<file path="config.mk">
export PLATFORM = asap7
export DESIGN_NAME = dds_wavegen_mc_flat
export DESIGN_NICKNAME = d
export VERILOG_FILES = /design/src/rtl/dds_wavegen_mc_if.sv /design/src/rtl/dds_wavegen_mc.sv /design/src/flat_wrapper.sv
export SDC_FILE = /design/constraint.sdc
export NUM_CORES = 1
export LEC_CHECK = 0
export ABC_AREA = 1
export BUFFER_PORTS_ARGS = -buffer_cell BUFx2_ASAP7_75t_R
export CAP_MARGIN = 20
export CORE_MARGIN = 1
export CORE_UTILIZATION = 29
export CORNER = TC
export DETAILED_ROUTE_END_ITERATION = 8
export PLACE_DENSITY = 0.44
export SLEW_MARGIN = 20
export SYNTH_ARGS = -nofsm -noshare
export SYNTH_HDL_FRONTEND = slang
export SYNTH_SLANG_ARGS = --single-unit
</file>
<file path="constraint.sdc">
# times in ps, capacitances in fF
create_clock -name clk -period 1185 [get_ports clk]
set_input_delay 118.5 -clock clk [delete_from_list [all_inputs] [get_ports clk]]
set_output_delay 118.5 -clock clk [all_outputs]
set_load 0.5 [all_outputs]
</file>
<file path="src/rtl/dds_wavegen_mc_if.sv">
// Configuration port of the multi-channel DDS generator: valid/ready
// request carrying channel select, phase increment, phase offset,
// waveform select and channel enable.
interface dds_wavegen_mc_if #(
    parameter int CH_W    = 1,
    parameter int PHASE_W = 16
);
    logic               cfg_valid;
    logic               cfg_ready;
    logic [CH_W-1:0]    cfg_ch;
    logic [PHASE_W-1:0] cfg_freq;
    logic [PHASE_W-1:0] cfg_phase;
    logic [1:0]         cfg_wave;
    logic               cfg_en;

    modport master (
        output cfg_valid, cfg_ch, cfg_freq, cfg_phase, cfg_wave, cfg_en,
        input  cfg_ready
    );

    modport slave (
        input  cfg_valid, cfg_ch, cfg_freq, cfg_phase, cfg_wave, cfg_en,
        output cfg_ready
    );
endinterface

</file>
<file path="src/rtl/dds_wavegen_mc.sv">
// Multi-channel DDS waveform generator. A shared programmable divider
// produces sample ticks; on each tick every channel samples its phase
// (accumulator + offset), advances its accumulator, and one cycle later
// the sine/square/saw/triangle sample is registered in offset binary.
// Optional macro WRAP_FLAG_EN adds a per-channel accumulator-carry flag
// output (wrap_flag) that pulses together with out_valid.
module dds_wavegen_mc #(
    parameter int NCH     = 2,
    parameter int CH_W    = 1,
    parameter int PHASE_W = 16,
    parameter int LUT_AW  = 8,
    parameter int DATA_W  = 8,
    parameter int DIV_W   = 26
) (
    input  logic                    clk,
    input  logic                    reset,
    input  logic [DIV_W-1:0]        div_limit,
    dds_wavegen_mc_if.slave         cfg,
    output logic                    sample_tick,
    output logic [NCH*DATA_W-1:0]   wave_out,
`ifdef WRAP_FLAG_EN
    output logic [NCH-1:0]          wrap_flag,
`endif
    output logic                    out_valid
);

    localparam int QW    = DATA_W - 1;
    localparam int LUT_N = 2 ** LUT_AW;
    localparam logic [DATA_W-1:0] MID = {1'b1, {(DATA_W-1){1'b0}}};
    localparam longint HALF_PI_Q30 = 64'sd1686629713;

    // Round a non-negative Q30 fixed-point value to the nearest integer.
    function automatic longint round_q30(input longint v);
        return (v + (longint'(1) <<< 29)) >>> 30;
    endfunction

    // Quarter-wave sine table, evaluated at sample centres (k+0.5) with a
    // Q30 Taylor series so the ROM is fixed at elaboration.
    function automatic logic [LUT_N*QW-1:0] build_lut();
        logic [LUT_N*QW-1:0] rom;
        longint x, x2, term, sum;
        longint amp;
        rom = '0;
        amp = (longint'(1) <<< (DATA_W-1)) - 1;
        for (int k = 0; k < LUT_N; k++) begin
            x    = (HALF_PI_Q30 * longint'(2*k + 1)) / longint'(2*LUT_N);
            x2   = (x * x) >>> 30;
            term = x;
            sum  = x;
            for (int n = 1; n <= 8; n++) begin
                term = -(((term * x2) >>> 30) / longint'((2*n) * (2*n + 1)));
                sum  = sum + term;
            end
            rom[k*QW +: QW] = QW'(round_q30(amp * sum));
        end
        return rom;
    endfunction

    localparam logic [LUT_N*QW-1:0] SINE_ROM = build_lut();

    // Map a sampled phase to an output sample for the selected waveform.
    function automatic logic [DATA_W-1:0] wave_calc(
        input logic [PHASE_W-1:0] p,
        input logic [1:0]         w,
        input logic               en
    );
        logic [1:0]        qd;
        logic [LUT_AW-1:0] a;
        logic [LUT_AW-1:0] addr;
        logic [DATA_W-1:0] q;
        logic [DATA_W-1:0] t;
        logic [DATA_W-1:0] y;
        qd   = p[PHASE_W-1 -: 2];
        a    = p[PHASE_W-3 -: LUT_AW];
        addr = qd[0] ? ~a : a;
        q    = {1'b0, SINE_ROM[int'(addr)*QW +: QW]};
        t    = p[PHASE_W-2 -: DATA_W];
        case (w)
            2'd0:    y = qd[1] ? (MID - DATA_W'(1) - q) : (MID + q);
            2'd1:    y = {DATA_W{~p[PHASE_W-1]}};
            2'd2:    y = p[PHASE_W-1 -: DATA_W];
            default: y = p[PHASE_W-1] ? ~t : t;
        endcase
        if (!en) y = MID;
        return y;
    endfunction

    logic [DIV_W-1:0]   r_count;
    logic               r_tick;
    logic               r_ready;
    logic               w_xfer;

    logic [PHASE_W-1:0] r_acc   [NCH];
    logic [PHASE_W-1:0] r_freq  [NCH];
    logic [PHASE_W-1:0] r_phase [NCH];
    logic [1:0]         r_wave  [NCH];
    logic [NCH-1:0]     r_en;
    logic [PHASE_W-1:0] w_sum   [NCH];

    logic               r_vld_p1;
    logic [PHASE_W-1:0] r_p_p1    [NCH];
    logic [1:0]         r_wave_p1 [NCH];
    logic [NCH-1:0]     r_en_p1;

    logic               r_vld_p2;
    logic [DATA_W-1:0]  r_lane_p2 [NCH];

    assign w_xfer        = cfg.cfg_valid && r_ready;
    assign cfg.cfg_ready = r_ready;
    assign sample_tick   = r_tick;
    assign out_valid     = r_vld_p2;

    // Next accumulator value per channel, wrapping modulo 2^PHASE_W.
    always_comb begin
        for (int c = 0; c < NCH; c++) begin
            w_sum[c] = r_acc[c] + r_freq[c];
        end
    end

    // Sample-tick divider; config port is blocked on tick cycles.
    always_ff @(posedge clk or posedge reset) begin
        if (reset) begin
            r_count <= '0;
            r_tick  <= 1'b0;
            r_ready <= 1'b0;
        end else if (r_count >= div_limit) begin
            r_count <= '0;
            r_tick  <= 1'b1;
            r_ready <= 1'b0;
        end else begin
            r_count <= r_count + 1'b1;
            r_tick  <= 1'b0;
            r_ready <= 1'b1;
        end
    end

    // Channel config and accumulators; a config write restarts the phase.
    always_ff @(posedge clk or posedge reset) begin
        if (reset) begin
            for (int c = 0; c < NCH; c++) begin
                r_acc[c]   <= '0;
                r_freq[c]  <= '0;
                r_phase[c] <= '0;
                r_wave[c]  <= 2'd0;
            end
            r_en <= '0;
        end else begin
            for (int c = 0; c < NCH; c++) begin
                if (r_tick) begin
                    if (r_en[c]) r_acc[c] <= w_sum[c];
                end else if (w_xfer && int'(cfg.cfg_ch) == c) begin
                    r_acc[c]   <= '0;
                    r_freq[c]  <= cfg.cfg_freq;
                    r_phase[c] <= cfg.cfg_phase;
                    r_wave[c]  <= cfg.cfg_wave;
                    r_en[c]    <= cfg.cfg_en;
                end
            end
        end
    end

    // ---- stage 1: sample phase and channel mode on the tick ----
    always_ff @(posedge clk or posedge reset) begin
        if (reset) begin
            r_vld_p1 <= 1'b0;
            r_en_p1  <= '0;
            for (int c = 0; c < NCH; c++) begin
                r_p_p1[c]    <= '0;
                r_wave_p1[c] <= 2'd0;
            end
        end else begin
            r_vld_p1 <= r_tick;
            if (r_tick) begin
                r_en_p1 <= r_en;
                for (int c = 0; c < NCH; c++) begin
                    r_p_p1[c]    <= r_acc[c] + r_phase[c];
                    r_wave_p1[c] <= r_wave[c];
                end
            end
        end
    end

    // ---- stage 2: waveform lookup and output register ----
    always_ff @(posedge clk or posedge reset) begin
        if (reset) begin
            r_vld_p2 <= 1'b0;
            for (int c = 0; c < NCH; c++) begin
                r_lane_p2[c] <= MID;
            end
        end else begin
            r_vld_p2 <= r_vld_p1;
            if (r_vld_p1) begin
                for (int c = 0; c < NCH; c++) begin
                    r_lane_p2[c] <= wave_calc(r_p_p1[c], r_wave_p1[c], r_en_p1[c]);
                end
            end
        end
    end

    for (genvar g = 0; g < NCH; g++) begin : g_lane
        assign wave_out[g*DATA_W +: DATA_W] = r_lane_p2[g];
    end

`ifdef WRAP_FLAG_EN
    logic [NCH-1:0] w_carry;
    logic [NCH-1:0] r_carry_p1;
    logic [NCH-1:0] r_wrap_p2;

    // Carry out of the accumulator: the wrapped sum is below the old value.
    always_comb begin
        for (int c = 0; c < NCH; c++) begin
            w_carry[c] = r_en[c] && (w_sum[c] < r_acc[c]);
        end
    end

    // Carry travels with the sample through both pipeline stages.
    always_ff @(posedge clk or posedge reset) begin
        if (reset) begin
            r_carry_p1 <= '0;
            r_wrap_p2  <= '0;
        end else begin
            if (r_tick) r_carry_p1 <= w_carry;
            r_wrap_p2 <= r_vld_p1 ? r_carry_p1 : '0;
        end
    end

    assign wrap_flag = r_wrap_p2;
`endif

endmodule

</file>
<file path="src/flat_wrapper.sv">
// flat-port wrapper written by rule: the top's interface ports become plain ports
module dds_wavegen_mc_flat 
#(
    parameter int NCH     = 2,
    parameter int CH_W    = 1,
    parameter int PHASE_W = 16,
    parameter int LUT_AW  = 8,
    parameter int DATA_W  = 8,
    parameter int DIV_W   = 26
)
  (clk, reset, div_limit, sample_tick, wave_out, out_valid, cfg_cfg_valid, cfg_cfg_ch, cfg_cfg_freq, cfg_cfg_phase, cfg_cfg_wave, cfg_cfg_en, cfg_cfg_ready);
  dds_wavegen_mc_if #(.CH_W(CH_W), .PHASE_W(PHASE_W)) cfg_i ();
  input  logic clk;
  input  logic reset;
  input  logic [DIV_W-1:0] div_limit;
  output logic sample_tick;
  output logic [NCH*DATA_W-1:0] wave_out;
  output logic out_valid;
  input wire logic [$bits(cfg_i.cfg_valid)-1:0] cfg_cfg_valid;
  input wire logic [$bits(cfg_i.cfg_ch)-1:0] cfg_cfg_ch;
  input wire logic [$bits(cfg_i.cfg_freq)-1:0] cfg_cfg_freq;
  input wire logic [$bits(cfg_i.cfg_phase)-1:0] cfg_cfg_phase;
  input wire logic [$bits(cfg_i.cfg_wave)-1:0] cfg_cfg_wave;
  input wire logic [$bits(cfg_i.cfg_en)-1:0] cfg_cfg_en;
  output wire logic [$bits(cfg_i.cfg_ready)-1:0] cfg_cfg_ready;
  assign cfg_i.cfg_valid = cfg_cfg_valid;
  assign cfg_i.cfg_ch = cfg_cfg_ch;
  assign cfg_i.cfg_freq = cfg_cfg_freq;
  assign cfg_i.cfg_phase = cfg_cfg_phase;
  assign cfg_i.cfg_wave = cfg_cfg_wave;
  assign cfg_i.cfg_en = cfg_cfg_en;
  assign cfg_cfg_ready = cfg_i.cfg_ready;
  dds_wavegen_mc #(.NCH(NCH), .CH_W(CH_W), .PHASE_W(PHASE_W), .LUT_AW(LUT_AW), .DATA_W(DATA_W), .DIV_W(DIV_W)) u_core (.clk(clk), .reset(reset), .div_limit(div_limit), .cfg(cfg_i), .sample_tick(sample_tick), .wave_out(wave_out), .out_valid(out_valid));
endmodule
</file>
==> impl_metrics.ini, run 1 <==
[sta]
rsz0062_at_grt = no
hold_violations = 0
relSlewSlack_pct = 26.3
setup-tns-final_ps = 0
hold-worst-slack_ps = 52.2
worst_pin_slew_ps = 236
final-setup-viol-count = 0
fin_worst_skew_ps = 8.54
slew_violations = 0
fin_crit_ps = 527
fmaxAchievable_mhz = 1900
min_period_over_period_pct = 44.5

[clock_tree]
clock_tree_from_tritoncts = built
post-cts-setup-buffer-count = 0
clock_latency_on_the_worst_skew_pair_ps = 86
max-clock-path-buffers = 2
cts_repair_resize_count = 0
holdBufCountCts = 0
deepest_level_of_the_cts_h_tree = 4
tritoncts.num_buffers = 17
clock_root_buffer = BUFx8_ASAP7_75t_R
tritoncts_num_sinks = 174
clk_pin_slew_ps = 15

[logic_synthesis]
synth_area_leaders = DFFASRHQNx1_ASAP7_75t_R, NOR2x1_ASAP7_75t_R, AO21x1_ASAP7_75t_R
syn-instance-count = 1801
yosys_register_bits = 174
ys.flop_type = DFFASRHQNx1_ASAP7_75t_R
synth_seq_area_share_pct = 29.9
yosys.area.top_type_share_pct = 29.9
synth-warning-count = 1
post_synth.cell_area_avg_sq_um = 0.122
synth_async_sr_flop_share_pct = 100
synth_area_sq_um = 220
yosys.cell_types.count = 45
post_synth_top_area_cell = DFFASRHQNx1_ASAP7_75t_R

[critical_path]
criticalPathCategory = flop to flop
critical_path_peak_fanout = 72
reg2regPathDepth = 8
crit_chain = BUFx3 > AND3x1 > AND2x2 > BUFx3 > NOR2x1 > INVx1 > NOR2x1 > AO21x1
worst-endpoint-arrival_ps = 600
crit_cells = 8
required_ps = 1258
kind_of_end_point_of_the_critical_path = flop
critical_path.top_delay_family = buffers and inverters
crit_path_start_kind = flop
critical_path_buf_inv_count = 3
max_stage_delay_ps = 94
slowest_stage = BUFx3_ASAP7_75t_R

[floorplanning]
core_sq_um = 751
floorplan.die.width_um = 29.6
row_count = 101
start_util_pct = 29.3
die_h_um = 29.6
top_level_ports = 84
fp.dieArea_sq_um = 874

[finish]
antenna-diode-count = 0
fillCellCount = 3728
finalInstanceArea_sq_um = 245
area_delta_synth_final_pct = 11.0
fin_nets = 2087
final_core_util_pct = 32.6
final_layout_size_suffix_gt1_share_pct = 19.9

[pwr]
pwr_density_cell_mw_per_mm2 = 5370
p_leak_nw = 168
max_vdd_drop_mv = 1.58
fin_total_pwr_mw = 1.31

[status]
run_status = complete, no violations

[drt]
drc_errors = 0
via_per_inst = 6.92
postRouteAntennaNets = 0
totalWireLength_mm = 5.23
drt-pass1-iter-count = 4
routed-via-count = 15800
avgRoutedWirePerCell_um = 2.29
first_iter_violations = 297

[min_path]
hold_path_class = input port to async pin

[place]
half_perimeter_wire_length_after_detailed_placement_mm = 4.08
placer_congestion = 0.567
port_buffers = 83
dpl-instance-area_sq_um = 237

[run]
reported_max_cap_violation_count = 0

[grt]
overflow = 0
groute.usage.overall_pct = 7.38
first_global_vias = 14600
maximum_number_of_pins_on_one_net_before_global_route_repair = 83
grt_first_pass_wirelength_mm = 8.09
[cells in the mapped netlist, types with 12 or more instances]
| cell | instances |
|---|---|
| NAND2x1_ASAP7_75t_R | 181 |
| OR2x2_ASAP7_75t_R | 16 |
| OAI22x1_ASAP7_75t_R | 19 |
| NAND3x1_ASAP7_75t_R | 12 |
| NOR2x1_ASAP7_75t_R | 252 |
| AOI21x1_ASAP7_75t_R | 119 |
| XNOR2x2_ASAP7_75t_R | 25 |
| OAI21x1_ASAP7_75t_R | 128 |
| INVx1_ASAP7_75t_R | 205 |
| AND2x2_ASAP7_75t_R | 91 |
| OA21x2_ASAP7_75t_R | 52 |
| BUFx2_ASAP7_75t_R | 52 |
| AND3x1_ASAP7_75t_R | 54 |
| OR3x1_ASAP7_75t_R | 23 |
| DFFASRHQNx1_ASAP7_75t_R | 174 |
| AO21x1_ASAP7_75t_R | 223 |
| XOR2x2_ASAP7_75t_R | 68 |
[final timing paths]
path	slack [ps]	startpoint	endpoint
setup reg to reg	658	u_core.sample_tick	u_core.r_acc[30]
hold / removal	52	reset	u_core.r_freq[22]
hold reg to reg	56	u_core.r_acc[1]	u_core.r_acc[1]
setup / recovery	658	u_core.sample_tick	u_core.r_acc[30]
max in group asynchronous	932	reset	u_core.wave_out[7]
min in group clk	56	u_core.r_acc[1]	u_core.r_acc[1]
[power breakdown]
| part | internal, mW | leakage, nW | switching [mW] |
|---|---|---|---|
| sequential | 0.183 | 28.1 | 0.0477 |
| combinational | 0.348 | 129 | 0.544 |
| clock | 0.103 | 10.3 | 0.0863 |
[flip-flops by register name, summed over array words and instances, names as in the netlist, 2 cells and up]
signal            cells
u_core.r_freq        32
u_core.r_count       26
u_core.r_wave_p1      4
u_core.r_p_p1        20
u_core.r_wave         4
u_core.wave_out      16
u_core.r_en           2
u_core.r_acc         32
u_core.r_phase       32
u_core.r_en_p1        2
[final cells by class]
type,instances,area (sq um),area share (%)
Multi-Input combinational cell,1350,140,57.2
Sequential cell,174,66.0,27.0
Inverter,210,9.32,3.81
Tie cell,174,7.61,3.11
Tap cell,253,7.38,3.02
Timing Repair Buffer,89,6.63,2.71
Clock buffer,17,5.31,2.17
Clock inverter,15,2.60,1.06
[cells in the final DEF, fill, tap and decap left out, drive strengths merged, types with 4 or more instances in the layout]
cell and instances:
NOR3 5, AO21 223, AND2 92, INV 220
NAND3 12, XNOR2 25, AND4 4, OA22 5
TIEHI 174, AO22 12, AND3 55, OR4 7
OR3 23, NAND2 182, OAI21 128, FA 6
AO221 6, CKINVDC 5, OA21 52, AOI21 119
AOI211 5, AO32 5, BUF 106, OR2 16
OAI22 19, NOR2 259, AOI22 10, XOR2 69
DFFASRHQN 174, OA211 4
[through the flow]
stage / worst slack [ps] / instances
final: 658 / 2282
after detailed placement: 660 / 2250
after floorplan: 404 / 1974
after global routing: 631 / 2282
after CTS: 664 / 2282
after global placement: 665 / 2250
[routing by layer]
metal  global-route usage (%)  share of wire (%)  wire length [um]  vias up
M5                       1.27                1.3                68        0
M6                          0                  0                 0        0
M3                       15.3                 51              2650      469
M1                          -                  -                 -     6175
M4                       1.50                4.7               244       65
M7                          0                  0                 0        -
M2                       17.8                 43              2260     9085
[cell families after synthesis]
| group | Yosys count | share of synthesized area (%) |
|---|---|---|
| AO/OA/AOI/OAI | 591 | 28.9 |
| XOR/XNOR | 94 | 6.85 |
| adder cells (fa/ha/maj) | 9 | 0.734 |
| buffers and inverters | 276 | 6.64 |
| flip-flops | 174 | 29.9 |
| other | 1 | 0.0198 |
| AND/OR/NAND/NOR | 656 | 27.0 |
No activity file was read; power rests on OpenSTA's default activity.
==> run 2, diff against run 1 <==
- PLACE_DENSITY: 0.44 -> 0.46
- clock period: 1185 -> 470 ps (I/O delays scaled with it)
==> impl_metrics.ini, run 2 (synthesis gave the netlist of run 1 again) <==
[critical_path]
reg2regPathDepth = 12
required_ps = 530
kind_of_end_point_of_the_critical_path = flop
crit-reg2reg-launch = u_core.r_p_p1[14]
timing.critical_path.from = u_core.r_p_p1[14]
critical_path_peak_fanout = 10
criticalPathCategory = flop to flop
worst_setup_path_endpoint = u_core.wave_out[13]
worst-endpoint-arrival_ps = 477
crit_path_start_kind = flop
r2r_slack_ps = 52
critical_path.reg2reg.endpoint = u_core.wave_out[13]

[clock_tree]
deepest_level_of_the_cts_h_tree = 4
clock_root_buffer = BUFx8_ASAP7_75t_R
clock_tree_from_tritoncts = built
tritoncts.num_buffers = 17
cts_repair_resize_count = 0
clock_latency_on_the_worst_skew_pair_ps = 85
max-clock-path-buffers = 2
tritoncts_num_sinks = 174
clk_pin_slew_ps = 15

[floorplanning]
row_count = 101
top_level_ports = 84
floorplan.die.width_um = 29.6
fp.dieArea_sq_um = 874
die_h_um = 29.6
core_sq_um = 751
start_util_pct = 29.3

[sta]
fin_crit_ps = 418
final-setup-viol-count = 0
hold_violations = 0
relSlewSlack_pct = 53.0
setup-tns-final_ps = 0
worst_pin_slew_ps = 150
fmaxAchievable_mhz = 2400
slew_violations = 0
rsz0062_at_grt = no
min_period_over_period_pct = 88.8
fin_worst_skew_ps = 9.20
hold-worst-slack_ps = 6.57

[place]
half_perimeter_wire_length_after_detailed_placement_mm = 4.02
port_buffers = 83
placer_congestion = 0.577
dpl-instance-area_sq_um = 238
dp_cells = 2267

[pwr]
max_vdd_drop_mv = 4.12
p_leak_nw = 174
pwr_density_cell_mw_per_mm2 = 13400

[drt]
drc_errors = 0
postRouteAntennaNets = 0
avgRoutedWirePerCell_um = 2.17
wl_m2_mm = 2.23
first_iter_violations = 321
m4_wirelength_um = 230
routed-via-count = 16000
drt-pass1-iter-count = 3
route.m3.wl_mm = 2.55
totalWireLength_mm = 5.08
via_per_inst = 6.83

[min_path]
hold_path_class = input port to flop
hold_path.startpoint = cfg_cfg_freq[7]

[grt]
first_global_vias = 15000
grt_first_pass_wirelength_mm = 8.03
overflow = 0
maximum_number_of_pins_on_one_net_before_global_route_repair = 88
groute.usage.overall_pct = 7.23

[finish]
final_layout_size_suffix_gt1_share_pct = 22.3
finish.cell_count_without_fillers = 2346
antenna-diode-count = 0
fin_nets = 2152
most-common-layout-cells = NOR2x1_ASAP7_75t_R, AO21x1_ASAP7_75t_R, INVx1_ASAP7_75t_R, NAND2x1_ASAP7_75t_R
top_regs = u_core.r_acc: 32 flops, u_core.r_freq: 32 flops, u_core.r_phase: 32 flops
finalInstanceArea_sq_um = 250
area_delta_synth_final_pct = 13.3
commonest_non_fill_non_tap_cell_in_the_layout = NOR2x1_ASAP7_75t_R

[run]
reported_max_cap_violation_count = 0

[status]
run_status = complete, no violations
run 2: changes by cell type in the layout (fill, tap and decap cells not counted), sizes merged:
cell     delta
BUF        +67
INV         -2
CKINVDC     -1
run 2: per-stage QoR:
step / total power, mW / setup WS, ps / utilization [%]
4_1_cts: 3.36 / 52.5 / 33.2
6_report: 3.34 / 52.5 / 33.3
2_1_floorplan: 2.62 / 90.3 / -
5_1_grt: 3.49 / 34.5 / 33.3
3_3_place_gp: 2.87 / 50.3 / 31.7
3_5_place_dp: 2.87 / 48.6 / 31.7
run 2: power breakdown:
part           switching (mW)  leakage (nW)  total [mW]  internal [mW]
Clock                   0.210          10.3       0.475          0.265
Sequential              0.104          28.1       0.565          0.461
Combinational            1.40           136        2.30          0.903
run 2: area by class of cell:
type                            count  area (sq um)
Sequential cell                   174          66.0
Clock buffer                       19          5.55
Fill cell                        3701           501
Inverter                          210          9.33
Multi-Input combinational cell   1350           140
Tie cell                          174          7.61
Clock inverter                     12          2.07
Timing Repair Buffer              154          12.1
Tap cell                          253          7.38
run 2: critical path, cell delays in order, from the launching register on:
cell and delay (ps):
DFFASRHQNx1_ASAP7_75t_R 95, BUFx3_ASAP7_75t_R 38, XNOR2x2_ASAP7_75t_R 55, NOR2x2_ASAP7_75t_R 28, NOR2x1_ASAP7_75t_R 25, NOR2x1_ASAP7_75t_R 23
NOR2x1_ASAP7_75t_R 18, AND2x2_ASAP7_75t_R 28, AO21x1_ASAP7_75t_R 23, OA21x2_ASAP7_75t_R 20, AOI21x1_ASAP7_75t_R 13, AOI21x1_ASAP7_75t_R 13
OAI21x1_ASAP7_75t_R 13
run 2: worst min path at each step:
stage / end / slack, ps / depth (start not counted)
global route: u_core.r_freq[24] / 0.6 / 3
global placement: u_core.r_acc[1] / 55 / 1
detailed placement: u_core.r_acc[1] / 57 / 1
finish: u_core.r_freq[7] / 7 / 3
CTS: u_core.r_wave[1] / 0.5 / 3
floorplan: u_core.r_acc[1] / 54 / 1
run 2: layer usage:
layer / global-route usage, % / up-vias / share of wire, %
M7: 0 / - / 0
M6: 0 / 0 / 0
M5: 1.48 / 0 / 1.4
M4: 1.44 / 61 / 4.5
M3: 14.9 / 499 / 50
M2: 17.3 / 9154 / 44
M1: - / 6304 / -
run 2: what timing repair did:
item,4_1_cts,5_1_grt
setup buffers,0,0
endpoints found under the hold margin,71,13
hold buffers,45,2
==> run 3, diff against run 2 <==
- CELL_PAD_IN_SITES_DETAIL_PLACEMENT: not set -> 1
- CELL_PAD_IN_SITES_GLOBAL_PLACEMENT: not set -> 2
- PLACE_DENSITY: 0.46 -> 0.6
- clock period: 470 -> 445 ps (I/O delays scaled with it)
==> impl_metrics.ini, run 3 (synthesis gave the netlist of run 1 again) <==
[min_path]
hold_path_class = input port to flop

[floorplanning]
core_sq_um = 751
floorplan.die.width_um = 29.6
row_count = 101
top_level_ports = 84
start_util_pct = 29.3
fp.dieArea_sq_um = 874
die_h_um = 29.6

[sta]
fin_crit_ps = 427
min_period_over_period_pct = 95.9
final-setup-viol-count = 0
fmaxAchievable_mhz = 2340
fin_worst_skew_ps = 8.87
hold_violations = 0
setup-tns-final_ps = 0
worst_pin_slew_ps = 178
rsz0062_at_grt = no
relSlewSlack_pct = 44.5
slew_violations = 0

[drt]
via_per_inst = 6.76
totalWireLength_mm = 5.60
routed-via-count = 16100
drt-pass1-iter-count = 3
first_iter_violations = 243
postRouteAntennaNets = 0
avgRoutedWirePerCell_um = 2.35
drc_errors = 0

[pwr]
p_leak_nw = 178
share_seq_of_total_power_pct = 16.5
max_vdd_drop_mv = 4.50
cell_internal_pwr_mw = 1.75
comb_power_share_pct = 68.9
p_switching_mw = 1.83
power.share.clock_pct = 14.6
power.switching_fraction_pct = 51.2
pwr_density_cell_mw_per_mm2 = 14100

[clock_tree]
clock_root_buffer = BUFx8_ASAP7_75t_R
clock_latency_on_the_worst_skew_pair_ps = 86
tritoncts_num_sinks = 174
deepest_level_of_the_cts_h_tree = 4
tritoncts.num_buffers = 17
clk_pin_slew_ps = 14
clock_tree_from_tritoncts = built
max-clock-path-buffers = 2
cts_repair_resize_count = 0

[grt]
maximum_number_of_pins_on_one_net_before_global_route_repair = 100
grt_first_pass_wirelength_mm = 8.73
overflow = 0
groute.usage.overall_pct = 7.98
first_global_vias = 15800

[status]
run_status = complete, no violations

[critical_path]
worst-endpoint-arrival_ps = 488
criticalPathCategory = flop to flop
critical_path_peak_fanout = 19
r2r_slack_ps = 18
crit_path_start_kind = flop
required_ps = 506
kind_of_end_point_of_the_critical_path = flop

[place]
half_perimeter_wire_length_after_detailed_placement_mm = 4.38
placer_congestion = 0.578
port_buffers = 83
dp_cells = 2280

[run]
reported_max_cap_violation_count = 0

[finish]
fillCellCount = 4448
top_regs = u_core.r_acc: 32 flops, u_core.r_freq: 32 flops, u_core.r_phase: 32 flops
seq_area_sq_um = 66.0
fin_nets = 2189
commonest_non_fill_non_tap_cell_in_the_layout = NOR2x1_ASAP7_75t_R
multi_input_area_sq_um = 140
final_layout_size_suffix_gt1_share_pct = 23.7
most-common-layout-cells = NOR2x1_ASAP7_75t_R, AO21x1_ASAP7_75t_R, INVx1_ASAP7_75t_R, NAND2x1_ASAP7_75t_R
antenna-diode-count = 0
final_core_util_pct = 33.8
area_delta_synth_final_pct = 15.1
finish.cell_count_without_fillers = 2384
[run 3: cell types whose count changed in the layout (fill, tap and decap cells not counted), sizes merged]
cell and change:
BUF +38, CKINVDC +2, INV -2
[run 3: worst max-delay path, stage by stage (launching register included)]
cell and delay, ps:
DFFASRHQNx1_ASAP7_75t_R 76, BUFx3_ASAP7_75t_R 35, XNOR2x2_ASAP7_75t_R 54, INVx2_ASAP7_75t_R 60
NAND2x1_ASAP7_75t_R 49, NOR2x1_ASAP7_75t_R 20, OAI21x1_ASAP7_75t_R 16, AND2x2_ASAP7_75t_R 23
OAI21x1_ASAP7_75t_R 10, XOR2x2_ASAP7_75t_R 34, AOI21x1_ASAP7_75t_R 11, OAI21x1_ASAP7_75t_R 13
[run 3: layout make-up]
cell class	count	share of cell area, %
Clock buffer	20	2.26
Multi-Input combinational cell	1350	55.1
Tie cell	174	3.00
Inverter	210	3.68
Clock inverter	12	1.04
Timing Repair Buffer	191	6.03
Sequential cell	174	26.0
Tap cell	253	2.91
[run 3: routing by layer]
| layer | wire (um) | part of all wire (%) | vias to the layer above | global-route usage [%] |
|---|---|---|---|---|
| M7 | 0 | 0 | - | 0 |
| M6 | 0 | 0 | 0 | 0 |
| M5 | 93 | 1.7 | 0 | 1.43 |
| M4 | 213 | 3.8 | 76 | 1.68 |
| M3 | 2790 | 50 | 381 | 16.5 |
| M2 | 2500 | 45 | 9269 | 19.1 |
| M1 | - | - | 6379 | - |
[run 3: power groups by stage]
stage	clock [mW]	combinational, mW	sequential, mW
3_5_place_dp	0	2.47	0.604
2_1_floorplan	0	2.19	0.580
5_1_grt	0.551	2.61	0.603
4_1_cts	0.533	2.49	0.596
3_3_place_gp	0	2.47	0.603
6_report	0.523	2.47	0.592
[run 3: repair_timing]
action | 4_1_cts | 5_1_grt
endpoints found under the hold margin | 84 | 22
hold buffers | 62 | 8
setup buffers | 0 | 0
[run 3: final timing paths]
kind,from,end,cells after the start
worst max-delay path,u_core.r_p_p1[30],u_core.wave_out[4],11
worst min-delay path,cfg_cfg_phase[15],u_core.r_phase[31],3
worst max register to register,u_core.r_p_p1[30],u_core.wave_out[4],11
worst min register to register,u_core.r_acc[1],u_core.r_acc[1],1
max in group asynchronous,reset,u_core.r_phase[13],8
min in group asynchronous,reset,u_core.r_freq[18],5
[run 3: metrics by stage]
step	setup slack (ps)	area (sq um)	power, mW	hold WS (ps)
floorplan	67.8	228	2.77	52.4
global placement	27.5	239	3.08	55.8
detailed placement	21.5	239	3.08	57.2
CTS	21.0	252	3.62	0.0640
global route	3.20	254	3.76	0.0415
finish	18.0	254	3.58	5.85
